<file path="src/rtl/muldiv_pkg.sv">
`default_nettype none
// ============================================================================
// Module      : muldiv_pkg
// Description : Shared types and decode helpers for the iterative RV32M
//               multiply/divide unit.
//               - muldiv_op_e    : funct3 operation codes
//               - muldiv_state_e : sequencer states
//               - is_div / is_rem / is_signed_a / is_signed_b : op decode
// Revision    : 1.0 - initial release
// ============================================================================
package muldiv_pkg;

    typedef enum logic [2:0] {
        OP_MUL    = 3'b000,
        OP_MULH   = 3'b001,
        OP_MULHSU = 3'b010,
        OP_MULHU  = 3'b011,
        OP_DIV    = 3'b100,
        OP_DIVU   = 3'b101,
        OP_REM    = 3'b110,
        OP_REMU   = 3'b111
    } muldiv_op_e;

    typedef enum logic [1:0] {
        ST_IDLE  = 2'd0,
        ST_CALC  = 2'd1,
        ST_FIXUP = 2'd2,
        ST_DONE  = 2'd3
    } muldiv_state_e;

    function automatic logic is_div(input muldiv_op_e op);
        return op inside {OP_DIV, OP_DIVU, OP_REM, OP_REMU};
    endfunction

    function automatic logic is_rem(input muldiv_op_e op);
        return op inside {OP_REM, OP_REMU};
    endfunction

    // MUL only uses the low half, which is sign-agnostic, so it is
    // treated as unsigned.
    function automatic logic is_signed_a(input muldiv_op_e op);
        return op inside {OP_MULH, OP_MULHSU, OP_DIV, OP_REM};
    endfunction

    function automatic logic is_signed_b(input muldiv_op_e op);
        return op inside {OP_MULH, OP_DIV, OP_REM};
    endfunction

endpackage
`default_nettype wire

</file>
<file path="src/rtl/muldiv_step.sv">
`default_nettype none
// ============================================================================
// Module      : muldiv_step
// Description : Combinational datapath for one iteration of the multiply/
//               divide unit, retiring BITS_PER_CYCLE bits.
//               Multiply : shift-add, multiplier in acc[W-1:0], partial
//                          product in acc[2W-1:W], LSB first.
//               Divide   : restoring, remainder in acc[2W:W], dividend
//                          shifted out of / quotient shifted into acc[W-1:0].
// Ports       : is_div_i   - select divide (1) or multiply (0) iteration
//               acc_i      - current accumulator (2W+1 bits)
//               operand_i  - multiplicand or divisor magnitude
//               acc_o      - accumulator after BITS_PER_CYCLE iterations
// Revision    : 1.0 - initial release
// ============================================================================
module muldiv_step #(
    parameter int DATA_WIDTH     = 32,
    parameter int BITS_PER_CYCLE = 1
) (
    input  logic                    is_div_i,
    input  logic [2*DATA_WIDTH:0]   acc_i,
    input  logic [DATA_WIDTH-1:0]   operand_i,
    output logic [2*DATA_WIDTH:0]   acc_o
);

    localparam int W = DATA_WIDTH;

    for (genvar g = 0; g < BITS_PER_CYCLE; g++) begin : g_iter
        logic [2*W:0] acc_in;
        logic [2*W:0] acc_nxt;
        logic [W:0]   mul_sum;
        logic [W:0]   rem_sh;
        logic [W:0]   diff;
        logic         fits;
        logic         unused_top;

        if (g == 0) begin : g_first
            assign acc_in = acc_i;
        end else begin : g_chain
            assign acc_in = g_iter[g-1].acc_nxt;
        end

        // Top bit is always zero on entry: the product fits in 2W bits and
        // the remainder is below the divisor before each shift.
        assign unused_top = acc_in[2*W];

        assign mul_sum = {1'b0, acc_in[2*W-1:W]} +
                         (acc_in[0] ? {1'b0, operand_i} : {(W+1){1'b0}});

        assign rem_sh  = acc_in[2*W-1:W-1];
        assign diff    = rem_sh - {1'b0, operand_i};
        assign fits    = ~diff[W];

        assign acc_nxt = is_div_i
                       ? {(fits ? diff : rem_sh), acc_in[W-2:0], fits}
                       : {1'b0, mul_sum, acc_in[W-1:1]};
    end

    assign acc_o = g_iter[BITS_PER_CYCLE-1].acc_nxt;

endmodule
`default_nettype wire

</file>
<file path="src/rtl/muldiv_unit.sv">
`default_nettype none
// ============================================================================
// Module      : muldiv_unit
// Description : Iterative RV32M multiply/divide unit for the execute stage.
//               DATA_WIDTH must be even; BITS_PER_CYCLE is 1, 2 or 4 and
//               must divide DATA_WIDTH.
// Ports       : clk_i     - clock, rising edge
//               rst_n_i   - asynchronous active-low reset
//               start_i   - launch op (honoured when ready_o)
//               op_i      - funct3 operation code
//               a_i, b_i  - rs1 / rs2 operands
//               flush_i   - abort in-flight op, drop same-cycle start
//               ready_o   - can accept start_i this cycle
//               busy_o    - pipeline stall request
//               done_o    - one-cycle completion pulse
//               result_o  - result, held between completions
// Revision    : 1.0 - initial release
// ============================================================================
module muldiv_unit
    import muldiv_pkg::*;
#(
    parameter int DATA_WIDTH     = 32,
    parameter int BITS_PER_CYCLE = 1
) (
    input  logic                  clk_i,
    input  logic                  rst_n_i,
    input  logic                  start_i,
    input  logic [2:0]            op_i,
    input  logic [DATA_WIDTH-1:0] a_i,
    input  logic [DATA_WIDTH-1:0] b_i,
    input  logic                  flush_i,
    output logic                  ready_o,
    output logic                  busy_o,
    output logic                  done_o,
    output logic [DATA_WIDTH-1:0] result_o
);

    localparam int W     = DATA_WIDTH;
    localparam int N     = DATA_WIDTH / BITS_PER_CYCLE;
    localparam int CNT_W = (N > 1) ? $clog2(N) : 1;
    localparam logic [CNT_W-1:0] CNT_LAST = CNT_W'(N - 1);

    muldiv_state_e    state_q,   state_d;
    muldiv_op_e       op_q,      op_d;
    logic [W-1:0]     operand_q, operand_d;
    logic [W-1:0]     result_q,  result_d;
    logic [2*W:0]     acc_q,     acc_d;
    logic [CNT_W-1:0] cnt_q,     cnt_d;
    logic             neg_q,     neg_d;

    muldiv_op_e       op_in;
    logic [2*W:0]     acc_step;
    logic             accept, special, div_by_zero, overflow;
    logic             sign_a, sign_b;
    logic [W-1:0]     mag_a, mag_b, special_res;
    logic [2*W-1:0]   prod_s;
    logic [W-1:0]     div_sel, div_res, fix_res;

    assign op_in    = muldiv_op_e'(op_i);
    assign ready_o  = (state_q == ST_IDLE) || (state_q == ST_DONE);
    assign accept   = start_i && ready_o && !flush_i;
    assign done_o   = (state_q == ST_DONE);
    assign busy_o   = (state_q == ST_CALC) || (state_q == ST_FIXUP) ||
                      (accept && !special);
    assign result_o = result_q;

    muldiv_step #(
        .DATA_WIDTH     (DATA_WIDTH),
        .BITS_PER_CYCLE (BITS_PER_CYCLE)
    ) u_step (
        .is_div_i  (is_div(op_q)),
        .acc_i     (acc_q),
        .operand_i (operand_q),
        .acc_o     (acc_step)
    );

    // Operand decode at accept time: magnitudes and special cases.
    always_comb begin
        sign_a      = is_signed_a(op_in) && a_i[W-1];
        sign_b      = is_signed_b(op_in) && b_i[W-1];
        mag_a       = sign_a ? -a_i : a_i;
        mag_b       = sign_b ? -b_i : b_i;
        div_by_zero = is_div(op_in) && (b_i == '0);
        overflow    = ((op_in == OP_DIV) || (op_in == OP_REM)) &&
                      (a_i == {1'b1, {(W-1){1'b0}}}) && (b_i == '1);
        special     = div_by_zero || overflow;
        if (div_by_zero) begin
            special_res = is_rem(op_in) ? a_i : '1;
        end else begin
            special_res = is_rem(op_in) ? '0 : a_i;
        end
    end

    // Sign correction and half/part selection once iterations are complete.
    always_comb begin
        prod_s  = neg_q ? -acc_q[2*W-1:0] : acc_q[2*W-1:0];
        div_sel = is_rem(op_q) ? acc_q[2*W-1:W] : acc_q[W-1:0];
        div_res = neg_q ? -div_sel : div_sel;
        if (is_div(op_q)) begin
            fix_res = div_res;
        end else if (op_q == OP_MUL) begin
            fix_res = prod_s[W-1:0];
        end else begin
            fix_res = prod_s[2*W-1:W];
        end
    end

    always_comb begin
        state_d   = state_q;
        op_d      = op_q;
        operand_d = operand_q;
        result_d  = result_q;
        acc_d     = acc_q;
        cnt_d     = cnt_q;
        neg_d     = neg_q;

        case (state_q)
            ST_IDLE, ST_DONE: begin
                state_d = ST_IDLE;
                if (accept) begin
                    op_d = op_in;
                    if (special) begin
                        result_d = special_res;
                        state_d  = ST_DONE;
                    end else begin
                        // Dividend / multiplier starts in the low half.
                        acc_d     = {{(W+1){1'b0}}, mag_a};
                        operand_d = mag_b;
                        cnt_d     = '0;
                        // Remainder follows the dividend sign only.
                        neg_d     = is_rem(op_in) ? sign_a : (sign_a ^ sign_b);
                        state_d   = ST_CALC;
                    end
                end
            end
            ST_CALC: begin
                acc_d = acc_step;
                cnt_d = cnt_q + 1'b1;
                if (cnt_q == CNT_LAST) begin
                    state_d = ST_FIXUP;
                end
            end
            ST_FIXUP: begin
                result_d = fix_res;
                state_d  = ST_DONE;
            end
            default: state_d = ST_IDLE;
        endcase

        // Flush aborts without touching the visible result.
        if (flush_i) begin
            state_d  = ST_IDLE;
            result_d = result_q;
        end
    end

    always_ff @(posedge clk_i or negedge rst_n_i) begin
        if (!rst_n_i) begin
            state_q   <= ST_IDLE;
            op_q      <= OP_MUL;
            operand_q <= '0;
            result_q  <= '0;
            acc_q     <= '0;
            cnt_q     <= '0;
            neg_q     <= 1'b0;
        end else begin
            state_q   <= state_d;
            op_q      <= op_d;
            operand_q <= operand_d;
            result_q  <= result_d;
            acc_q     <= acc_d;
            cnt_q     <= cnt_d;
            neg_q     <= neg_d;
        end
    end

endmodule
`default_nettype wire

</file>
<file path="config.mk">
export PLATFORM = ihp-sg13g2
export DESIGN_NAME = muldiv_unit
export DESIGN_NICKNAME = d
export VERILOG_FILES = /design/src/rtl/muldiv_pkg.sv /design/src/rtl/muldiv_step.sv /design/src/rtl/muldiv_unit.sv
export SDC_FILE = /design/constraint.sdc
export NUM_CORES = 1
export LEC_CHECK = 0
export ABC_CLOCK_PERIOD_IN_PS = 3500
export BUFFER_PORTS_ARGS = -buffer_cell sg13g2_buf_2
export CAP_MARGIN = 40
export CELL_PAD_IN_SITES_DETAIL_PLACEMENT = 0
export CELL_PAD_IN_SITES_GLOBAL_PLACEMENT = 1
export CORE_MARGIN = 24
export CORE_UTILIZATION = 40
export CTS_CLUSTER_DIAMETER = 120
export DETAILED_ROUTE_END_ITERATION = 12
export PLACE_DENSITY = 0.68
export SLEW_MARGIN = 5
export SYNTH_ARGS = -nofsm -noshare
export SYNTH_HDL_FRONTEND = slang
export SYNTH_HIERARCHICAL = 1
export SYNTH_SLANG_ARGS = --single-unit
</file>
<file path="constraint.sdc">
create_clock -name clk_i -period 3.5 [get_ports clk_i]
set_clock_uncertainty 0.2 [all_clocks]
set_input_delay 0.35 -clock clk_i [delete_from_list [all_inputs] [get_ports clk_i]]
set_output_delay 0.35 -clock clk_i [all_outputs]
set_load 0.05 [all_outputs]
</file>
==> results by group, run 1 <==
Outcome
  • Status: complete, but fails checks
  • Violated checks: fanout limit

STA
  • Fin Hold WS: 0.0533 ns
  • Setup Viol. Count Final: 0
  • Final period util: 0.911
  • Max_slew headroom: 0.797
  • Max-fanout violation count: 1
  • Post-layout min period: 3.19 ns
  • Setup TNS Final: 0 ns
  • Worst slew pin tran: 0.508 ns
  • Final slew viol count: 0
  • Fin worst setup slack: 0.312 ns
  • Fmax: 0.314 GHz
  • RSZ-0062 raised after global routing: false
  • Hold Vio Cnt, Final: 0

Cells and area
  • Number of diodes: 0
  • Final Net Count: 2834
  • Fin cells: 2772
  • Share of cells above drive strength 1: 0.0657
  • Syn-to-layout area delta: 9.00%

Routing
  • Iteration-0 DRC Markers: 1247
  • Metal4 Routed Length: 4.81 mm
  • Metal3 wire len: 43.3 mm
  • 1st-pass router iterations: 5
  • Routed Antenna Nets: 0
  • DR vias: 18.9k
  • Vias/cell: 6.81
  • Routed len/inst: 32.2 um
  • WL Metal2: 40.8 mm
  • Total wire length: 89.2 mm
  • Post-route DRC violation count: 0

Worst setup path
  • Worst setup EP type: register
  • Critical Path RT: 3.48 ns
  • Crit path arrival time: 3.17 ns
  • Flop2flop setup slack: 0.31 ns
  • Largest stage delay, worst path: 0.24 ns
  • Maximum fanout along the worst path: 8
  • CP top delay family: compound AO/OA/AOI/OAI gates
  • Slowest-stage cell, CP: dfrbpq_1
  • Critical-path cell list: nand2b_1 -> a21o_1 -> a221oi_1 -> or4_1 -> nand3_1 -> a21oi_2 -> a221oi_1 -> o21ai_1 -> nand3_1 -> a21o_1 -> nand4_1 -> buf_1 -> buf_2 -> buf_1 -> nand2b_1 -> xnor2_1 -> mux2_1 -> a22oi_1 -> inv_1
  • Critical path class: reg -> reg
  • Crit path buffers/inverters: 4
  • Nature of the critical path startpoint: register

Global routing
  • Total grt overflow: 0
  • Pin count of the biggest net entering global routing: 17
  • Overall routing resource usage: 0.108
  • First-pass GRT wire length: 135 mm
  • Vias in the first global route: 18.9k
  • Initial antenna violation count: 0

Pwr
  • Lkg Pwr: 2830 nW
  • Power density over the cells: 328 nW/um^2
  • Total power after layout: 0.0112 W
  • Maximum VDD drop: 0.00529 V

Synthesis
  • Yosys warning total: 4
  • Synth Instances: 2561
  • Syn Nets: 2632
  • Mapped cell area: 31300 um^2
  • Avg Cell Area, Syn: 12.2 um^2

Clock tree
  • CTS tree: built
  • Post-CTS setup buffer count: 0
  • Clock sinks: 139
  • CTS H-tree lvls: 5
  • Clk buf depth: 3
  • CTS clock-pin slew for the worst setup and hold paths: 0.02 ns
  • CTS Buf Count: 49
  • CTS Root Cell: buf_16
  • Latest clock arrival within the worst-skew pair: 0.30 ns

Placed design
  • PortBufs: 105
  • GP Congestion: 0.526
  • DP Worst Slack: 0.368 ns
  • Cells after DPL: 2711
  • Hpwl dp: 73.0 mm

Floorplanning
  • DIE WIDTH: 328 um
  • Die height: 328 um
  • Core Region: 77100 um^2
  • # Taps: 0
  • Site Rows: 73
  • Initial core utilization: 0.406
  • # IOs: 106
  • Die Area: 107000 um^2

Job
  • Max Cap Viol: 0

Hold path
  • Hold Path Class: in -> reg
power breakdown:
group,internal (W),switching (W)
Combinational,0.00210,0.00323
Clock,0.00204,0.000780
Sequential,0.00267,0.000382
Total,0.00680,0.00439
stage by stage:
stage                     utilization  area [um^2]
final                           0.442        34100
after global routing            0.442        34100
after CTS                       0.442        34100
after detailed placement        0.413        31800
after global placement          0.413        31800
after floorplan                     -        31300
worst reg2reg max path, delay by kind of cell, from the launching register on:
kind	cells	stage delay (ns)
multiplexers	1	0.12
AND/OR/NAND/NOR	6	0.85
AO/OA/AOI/OAI	7	1.08
buffers and inverters	4	0.49
flip-flops	1	0.24
XOR/XNOR	1	0.10
flip-flops by register name, indices dropped and copies added, names as in the netlist:
name	count
operand_q	32
cnt_q	5
state_q	2
op_q	3
acc_q	64
result_o	32
neg_q	1
placed cells by master (no fill, tap or decap), types with 3 or more instances in the layout:
cell      count
nand4_1      44
nor2_1      222
or3_1        13
a21o_1       43
dfrbpq_1    139
inv_1       122
xor2_1       84
or2_1        38
nor4_1       34
xnor2_1     152
nand2_1     275
and3_1       15
and2_1       45
nand3b_1     20
or4_1         9
mux2_1      112
nand3_1     100
o21ai_1     294
a21oi_2       3
and4_1       14
a221oi_1     58
a22oi_1      74
nor4_2        8
buf_16       49
buf_2       112
nor3_1       77
nand2b_1     43
nor2b_1      58
a21oi_1     186
buf_1       317
metal layers:
layer   share of wire  track usage  vias to the layer above
Metal1              -            -                     9322
Metal3           0.49        0.190                      718
Metal4          0.054      0.00638                       24
Metal5         0.0029            0                        -
Metal2           0.46        0.241                     8802
what timing repair did:
action,in CTS,in global routing
endpoints found under the setup margin,0,1
hold buffers,1,0
endpoints found under the hold margin,2,0
gates resized for setup,0,1
final cells by class:
class | count | area, um^2
Sequential cell | 139 | 6810
Clock inverter | 11 | 59.9
Inverter | 112 | 611
Multi-Input combinational cell | 2031 | 21100
Timing Repair Buffer | 430 | 3330
Clock buffer | 49 | 2220
Fill cell | 4938 | 43000
final timing paths:
check                           endpoint  depth (start not counted)      start
max in group asynchronous  operand_q[28]                          5    rst_n_i
hold / removal                   op_q[2]                          3    op_i[2]
min in group asynchronous      acc_q[14]                          2    rst_n_i
setup reg to reg               acc_q[34]                         19  acc_q[31]
setup / recovery               acc_q[34]                         19  acc_q[31]
hold reg to reg                 cnt_q[3]                          2   cnt_q[3]
Power figures use the tool's default switching activity.
==> inputs of run 2 (changes only) <==
--- a/config.mk
+++ b/config.mk
@@ -5,7 +5,7 @@
 export SDC_FILE = /design/constraint.sdc
 export NUM_CORES = 1
 export LEC_CHECK = 0
-export ABC_CLOCK_PERIOD_IN_PS = 3500
+export ABC_CLOCK_PERIOD_IN_PS = 3160
 export BUFFER_PORTS_ARGS = -buffer_cell sg13g2_buf_2
 export CAP_MARGIN = 40
 export CELL_PAD_IN_SITES_DETAIL_PLACEMENT = 0
==> constraint.sdc (replaced) <==
create_clock -name clk_i -period 3.16 [get_ports clk_i]
set_clock_uncertainty 0.2 [all_clocks]
set_input_delay 0.316 -clock clk_i [delete_from_list [all_inputs] [get_ports clk_i]]
set_output_delay 0.316 -clock clk_i [all_outputs]
set_load 0.05 [all_outputs]
==> results by group, run 2 (synthesized netlist as in run 1, its figures left out) <==
Floorplanning
  • # Taps: 0 (unchanged)
  • Initial core utilization: 0.406 (unchanged)
  • Core Region: 77100 um^2 (unchanged)
  • Die Area: 107000 um^2 (unchanged)
  • DIE WIDTH: 328 um (unchanged)
  • Die height: 328 um (unchanged)
  • Site Rows: 73 (unchanged)
  • # IOs: 106 (unchanged)

Placed design
  • PortBufs: 105 (unchanged)
  • Hpwl dp: 73.8 mm (+1.1%)
  • GP Congestion: 0.531 (+0.80%)

Pwr
  • Net Sw Power: 0.00486 W (+11%)
  • Power density over the cells: 361 nW/um^2 (+10%)
  • Lkg Pwr: 2810 nW (-0.59%)
  • Switching share of power: 0.390 (-0.00165)
  • Maximum VDD drop: 0.00927 V (+75%)
  • Clock power frac: 0.249 (-0.003)
  • Combinational share of power: 0.480 (+0.005)
  • Sequential share of power: 0.271 (-0.002)
  • Internal cell power: 0.00759 W (+12%)

Routing
  • Iteration-0 DRC Markers: 1180 (-5.4%)
  • Post-route DRC violation count: 0 (unchanged)
  • 1st-pass router iterations: 5 (unchanged)
  • Total wire length: 89.9 mm (+0.74%)
  • Vias/cell: 6.75 (-0.75%)
  • DR vias: 18.9k (+0.29%)
  • Routed len/inst: 32.1 um (-0.30%)
  • Routed Antenna Nets: 0 (unchanged)

Worst setup path
  • Critical-path cell list: nand2b_1 -> a21o_1 -> a21o_1 -> a22oi_1 -> nand3_1 -> a21oi_2 -> a221oi_1 -> o21ai_1 -> nand3_1 -> nand3_1 -> nand4_1 -> buf_2 -> buf_1 -> and2_1 -> xnor2_1 -> a21oi_1 -> a22oi_1 -> inv_1
  • Nature of the critical path startpoint: register
  • Slowest-stage cell, CP: dfrbpq_1
  • Critical path class: reg -> reg
  • Worst setup EP type: register
  • CP top delay family: compound AO/OA/AOI/OAI gates
  • Cell mode on critical path: nand3_1
  • Largest stage delay, worst path: 0.24 ns (about the same)
  • Maximum fanout along the worst path: 8 (unchanged)
  • Crit path arrival time: 2.88 ns (-0.29 ns)
  • Crit path buffers/inverters: 3 (-1)
  • Critical Path RT: 3.14 ns (-0.34 ns)

Cells and area
  • Syn-to-layout area delta: 10.2%
  • Final Net Count: 2863 (+1.0%)
  • Biggest register: acc_q
  • Util after Layout: 0.447 (+0.00483)
  • Share of cells above drive strength 1: 0.0768 (+0.0111)
  • Number of diodes: 0 (unchanged)
  • Max FFs per register: 64 (unchanged)
  • Most frequent cells in the layout: buf_1 (311), o21ai_1 (294), nand2_1 (275)
  • Fillers: 4919 (-0.38%)
  • Commonest non-fill, non-tap cell in the layout: buf_1

STA
  • Final period util: 0.921 (+0.00988)
  • Post-layout min period: 2.91 ns (-0.278 ns)
  • Worst slew pin tran: 0.549 ns (+0.0404 ns)
  • Setup TNS Final: 0 ns (unchanged)
  • Fmax: 0.344 GHz (+9.6%)
  • Max-fanout violation count: 1 (unchanged)
  • Setup Viol. Count Final: 0 (unchanged)
  • Final slew viol count: 0 (unchanged)
  • Hold Vio Cnt, Final: 0 (unchanged)
  • Max_slew headroom: 0.781 (-0.0161)

Global routing
  • Initial antenna violation count: 0 (unchanged)
  • Pin count of the biggest net entering global routing: 17 (unchanged)
  • Vias in the first global route: 18.6k (-1.7%)
  • First-pass GRT wire length: 134 mm (-0.64%)
  • Overall routing resource usage: 0.108 (about the same)
  • Total grt overflow: 0 (unchanged)

Outcome
  • Status: complete, but fails checks
  • Violated checks: fanout limit

Hold path
  • Hold Path Class: in -> reg

Job
  • Max Cap Viol: 0 (unchanged)

Clock tree
  • CTS tree: built
  • Clock sinks: 139 (unchanged)
  • Latest clock arrival within the worst-skew pair: 0.32 ns (+0.02 ns)
  • CTS Buf Count: 49 (unchanged)
  • Clk buf depth: 3 (unchanged)
  • CTS H-tree lvls: 5 (unchanged)
  • CTS clock-pin slew for the worst setup and hold paths: 0.03 ns (about the same)
  • CTS Root Cell: buf_16
run 2: final timing paths:
path	startpoint	endpoint	cells past startpoint	slack [ns]
min in group asynchronous	rst_n_i	result_o[23]	1	0.12
setup / recovery	operand_q[0]	acc_q[43]	18	0.25
hold reg to reg	cnt_q[3]	cnt_q[3]	2	0.10
setup reg to reg	operand_q[0]	acc_q[43]	18	0.25
hold / removal	b_i[0]	operand_q[0]	2	0.06
max in group asynchronous	rst_n_i	acc_q[37]	4	1.75
run 2: per-stage QoR:
| stage | hold WS, ns | instance area, um^2 | total power, W | worst slack, ns | std cells |
|---|---|---|---|---|---|
| 2_1_floorplan | 0.0603 | 31300 | 0.00792 | 0.562 | 2561 |
| 3_3_place_gp | 0.0739 | 32000 | 0.00917 | -0.000240 | 2729 |
| 3_5_place_dp | 0.0885 | 32000 | 0.00924 | -0.00796 | 2729 |
| 4_1_cts | 0.000661 | 34400 | 0.0124 | 0.130 | 2794 |
| 5_1_grt | 0.00109 | 34500 | 0.0132 | -0.000381 | 2801 |
| 6_report | 0.0612 | 34500 | 0.0125 | 0.251 | 2801 |
run 2: power groups by stage:
| stage | Clock [W] | Sequential (W) | Combinational (W) |
|---|---|---|---|
| 3_3_place_gp | 0 | 0.00337 | 0.00579 |
| 5_1_grt | 0.00322 | 0.00344 | 0.00657 |
| 4_1_cts | 0.00312 | 0.00338 | 0.00588 |
| 3_5_place_dp | 0 | 0.00339 | 0.00585 |
| 6_report | 0.00310 | 0.00338 | 0.00598 |
| 2_1_floorplan | 0 | 0.00321 | 0.00471 |
run 2: routing by layer:
layer   wire length, um  track usage  vias up
Metal2            41300        0.240     8852
Metal5              130            0        -
Metal4             4110      0.00368       21
Metal3            44300        0.192      663
Metal1                -            -     9384
run 2: area by class of cell:
class                      count  area (um^2)  share of cell area
sequential                   139         6810               0.198
timing repair buffer         459         3700               0.107
multi-input combinational   2031        21100               0.611
inverter                     112          613              0.0178
clock buffer                  49         2220              0.0645
clock inverter                11         59.9             0.00174
run 2: repair_timing:
action	4_1_cts	5_1_grt
hold buffers	3	2
setup buffers	2	5
hold endpoints to repair	4	2
gates resized for setup	0	7
setup endpoints to repair	2	18
pin swaps	1	5
==> inputs of run 3 (changes only) <==
--- a/config.mk
+++ b/config.mk
@@ -11,10 +11,10 @@
 export CELL_PAD_IN_SITES_DETAIL_PLACEMENT = 0
 export CELL_PAD_IN_SITES_GLOBAL_PLACEMENT = 1
 export CORE_MARGIN = 24
-export CORE_UTILIZATION = 40
+export CORE_UTILIZATION = 49
 export CTS_CLUSTER_DIAMETER = 120
 export DETAILED_ROUTE_END_ITERATION = 12
-export PLACE_DENSITY = 0.68
+export PLACE_DENSITY = 0.81
 export SLEW_MARGIN = 5
 export SYNTH_ARGS = -nofsm -noshare
 export SYNTH_HDL_FRONTEND = slang
==> results by group, run 3 (synthesized netlist as in run 1, its figures left out) <==
Cells and area
  • Util after Layout: 0.541 (+0.0936)
  • Max FFs per register: 64 (unchanged)
  • Fin cells: 2827 (+0.93%)
  • Commonest non-fill, non-tap cell in the layout: buf_1
  • Share of cells above drive strength 1: 0.0700 (-0.00672)
  • Number of diodes: 0 (unchanged)
  • Syn-to-layout area delta: 8.87%
  • Biggest register: acc_q
  • Most frequent cells in the layout: buf_1 (330), o21ai_1 (294), nand2_1 (275)
  • Final Net Count: 2889 (+0.91%)

Clock tree
  • CTS H-tree lvls: 5 (unchanged)
  • Clock sinks: 139 (unchanged)
  • CTS Buf Count: 49 (unchanged)
  • CTS clock-pin slew for the worst setup and hold paths: 0.03 ns (about the same)
  • CTS tree: built
  • CTS Root Cell: buf_8
  • Clk buf depth: 3 (unchanged)
  • Latest clock arrival within the worst-skew pair: 0.39 ns (+0.07 ns)

Outcome
  • Violated checks: fanout limit
  • Status: complete, but fails checks

Pwr
  • Switching share of power: 0.407 (+0.0170)
  • Total power after layout: 0.0116 W (-7.2%)
  • Power density over the cells: 339 nW/um^2 (-6.1%)
  • Internal cell power: 0.00685 W (-9.8%)
  • Clock power frac: 0.194 (-0.055)
  • Maximum VDD drop: 0.00614 V (-34%)
  • Sequential share of power: 0.294 (+0.023)
  • Lkg Pwr: 1960 nW (-30%)
  • Net Sw Power: 0.00471 W (-3.2%)
  • Combinational share of power: 0.511 (+0.031)

Placed design
  • Cells after DPL: 2732 (+0.11%)
  • GP Congestion: 0.552 (+4.0%)
  • Hpwl dp: 69.5 mm (-5.8%)
  • PortBufs: 105 (unchanged)

STA
  • Hold Vio Cnt, Final: 0 (unchanged)
  • Fmax: 0.336 GHz (-2.4%)
  • Final slew viol count: 0 (unchanged)
  • Setup Viol. Count Final: 0 (unchanged)
  • Max_slew headroom: 0.816 (+0.0343)
  • Post-layout min period: 2.98 ns (+0.0710 ns)
  • Fin Hold WS: 0.0278 ns (-0.0334 ns)
  • RSZ-0062 raised after global routing: true
  • Final period util: 0.943 (+0.0225)
  • Max-fanout violation count: 1 (unchanged)
  • Setup TNS Final: 0 ns (unchanged)
  • Worst slew pin tran: 0.462 ns (-0.0861 ns)

Worst setup path
  • Slowest-stage cell, CP: dfrbpq_1
  • Cell mode on critical path: o21ai_1
  • Maximum fanout along the worst path: 7 (-1)
  • Critical Path RT: 3.23 ns (+0.09 ns)
  • Worst setup EP type: register
  • CP top delay family: compound AO/OA/AOI/OAI gates
  • Nature of the critical path startpoint: register
  • Critical path class: reg -> reg
  • Largest stage delay, worst path: 0.28 ns (+0.04 ns)
  • Crit path buffers/inverters: 4 (+1)
  • Crit path arrival time: 3.05 ns (+0.17 ns)
  • Critical-path cell list: inv_2 -> a221oi_1 -> o21ai_1 -> a21oi_2 -> and4_1 -> or3_1 -> a221oi_1 -> buf_1 -> o21ai_1 -> buf_2 -> o21ai_1 -> and4_2 -> o21ai_1 -> nor3_1 -> or4_1 -> a221oi_1 -> a22oi_1 -> inv_1

Routing
  • Routed len/inst: 30.5 um (-5.0%)
  • 1st-pass router iterations: 5 (unchanged)
  • DR vias: 19.3k (+1.9%)
  • Vias/cell: 6.82 (+0.92%)
  • Post-route DRC violation count: 0 (unchanged)
  • Total wire length: 86.2 mm (-4.2%)
  • Iteration-0 DRC Markers: 1610 (+36%)
  • Routed Antenna Nets: 0 (unchanged)

Global routing
  • Total grt overflow: 0 (unchanged)
  • Vias in the first global route: 18.6k (+0.33%)
  • Initial antenna violation count: 0 (unchanged)
  • First-pass GRT wire length: 131 mm (-2.4%)
  • Overall routing resource usage: 0.123 (+0.0155)
  • Pin count of the biggest net entering global routing: 17 (unchanged)

Floorplanning
  • Die height: 301 um (-8.2%)
  • # IOs: 106 (unchanged)
  • # Taps: 0 (unchanged)
  • Core Region: 63000 um^2 (-18%)
  • Die Area: 90400 um^2 (-16%)
  • Site Rows: 66 (-9.6%)
  • DIE WIDTH: 301 um (-8.2%)
  • Initial core utilization: 0.497 (+0.0908)

Job
  • Max Cap Viol: 0 (unchanged)

Hold path
  • Hold Path Class: in -> reg
[run 3: changes by cell type in the layout (fill, tap and decap cells not counted)]
| cell | change |
|---|---|
| buf_2 | -11 |
| inv_2 | -1 |
| buf_1 | +19 |
| dlygate4sd3_1 | +22 |
| nor2b_2 | -1 |
| inv_1 | +1 |
| nor2b_1 | +1 |
| buf_4 | -1 |
| buf_16 | -33 |
| buf_8 | +30 |
[run 3: power groups by stage]
stage	logic (W)	clock network [W]	registers, W
after floorplan	0.00471	0	0.00321
after global placement	0.00560	0	0.00340
after detailed placement	0.00571	0	0.00342
after CTS	0.00576	0.00225	0.00340
after global routing	0.00645	0.00235	0.00346
final	0.00591	0.00225	0.00340
[run 3: layer usage]
layer	global-route usage	wire [um]	vias to the layer above
Metal3	0.213	41200	893
Metal5	0.000877	257	-
Metal4	0.00702	5640	24
Metal2	0.280	39000	8908
Metal1	-	-	9446
[run 3: layout make-up]
cell class                      count  area (um^2)
Clock buffer                       49         1500
Clock inverter                     11         59.9
Fill cell                        3776        28900
Inverter                          112          611
Multi-Input combinational cell   2031        21100
Sequential cell                   139         6810
Timing Repair Buffer              485         4010
[run 3: timing repair]
item,CTS,global route
setup buffers,0,8
hold endpoints to repair,25,2
resized for setup,0,4
hold buffers,25,2
setup endpoints to repair,0,26
[run 3: stage by stage]
| stage | cell area (um^2) | worst slack, ns |
|---|---|---|
| finish | 34100 | 0.180 |
| global route | 34100 | -0.0242 |
| CTS | 34000 | 0.103 |
| detailed placement | 32000 | 0.133 |
| global placement | 32000 | 0.137 |
| floorplan | 31300 | 0.562 |
[run 3: path summary, 6_finish.rpt]
| check | startpoint | endpoint | slack [ns] | cells after the start |
|---|---|---|---|---|
| worst max register to register | acc_q[34] | acc_q[63] | 0.18 | 18 |
| min in group asynchronous | rst_n_i | acc_q[36] | 0.05 | 1 |
| worst min-delay path | b_i[1] | operand_q[1] | 0.03 | 3 |
| worst max-delay path | acc_q[34] | acc_q[63] | 0.18 | 18 |
| max in group asynchronous | rst_n_i | acc_q[46] | 1.90 | 4 |
| worst min register to register | result_o[22] | result_o[22] | 0.09 | 2 |
[run 3: worst reg2reg max path, stage delays in order, from the launching register on]
cell and delay, ns:
dfrbpq_1 0.28, inv_2 0.12, a221oi_1 0.22, o21ai_1 0.17
a21oi_2 0.12, and4_1 0.17, or3_1 0.14, a221oi_1 0.10
buf_1 0.14, o21ai_1 0.10, buf_2 0.11, o21ai_1 0.07
and4_2 0.13, o21ai_1 0.20, nor3_1 0.07, or4_1 0.22
a221oi_1 0.15, a22oi_1 0.10, inv_1 0.04
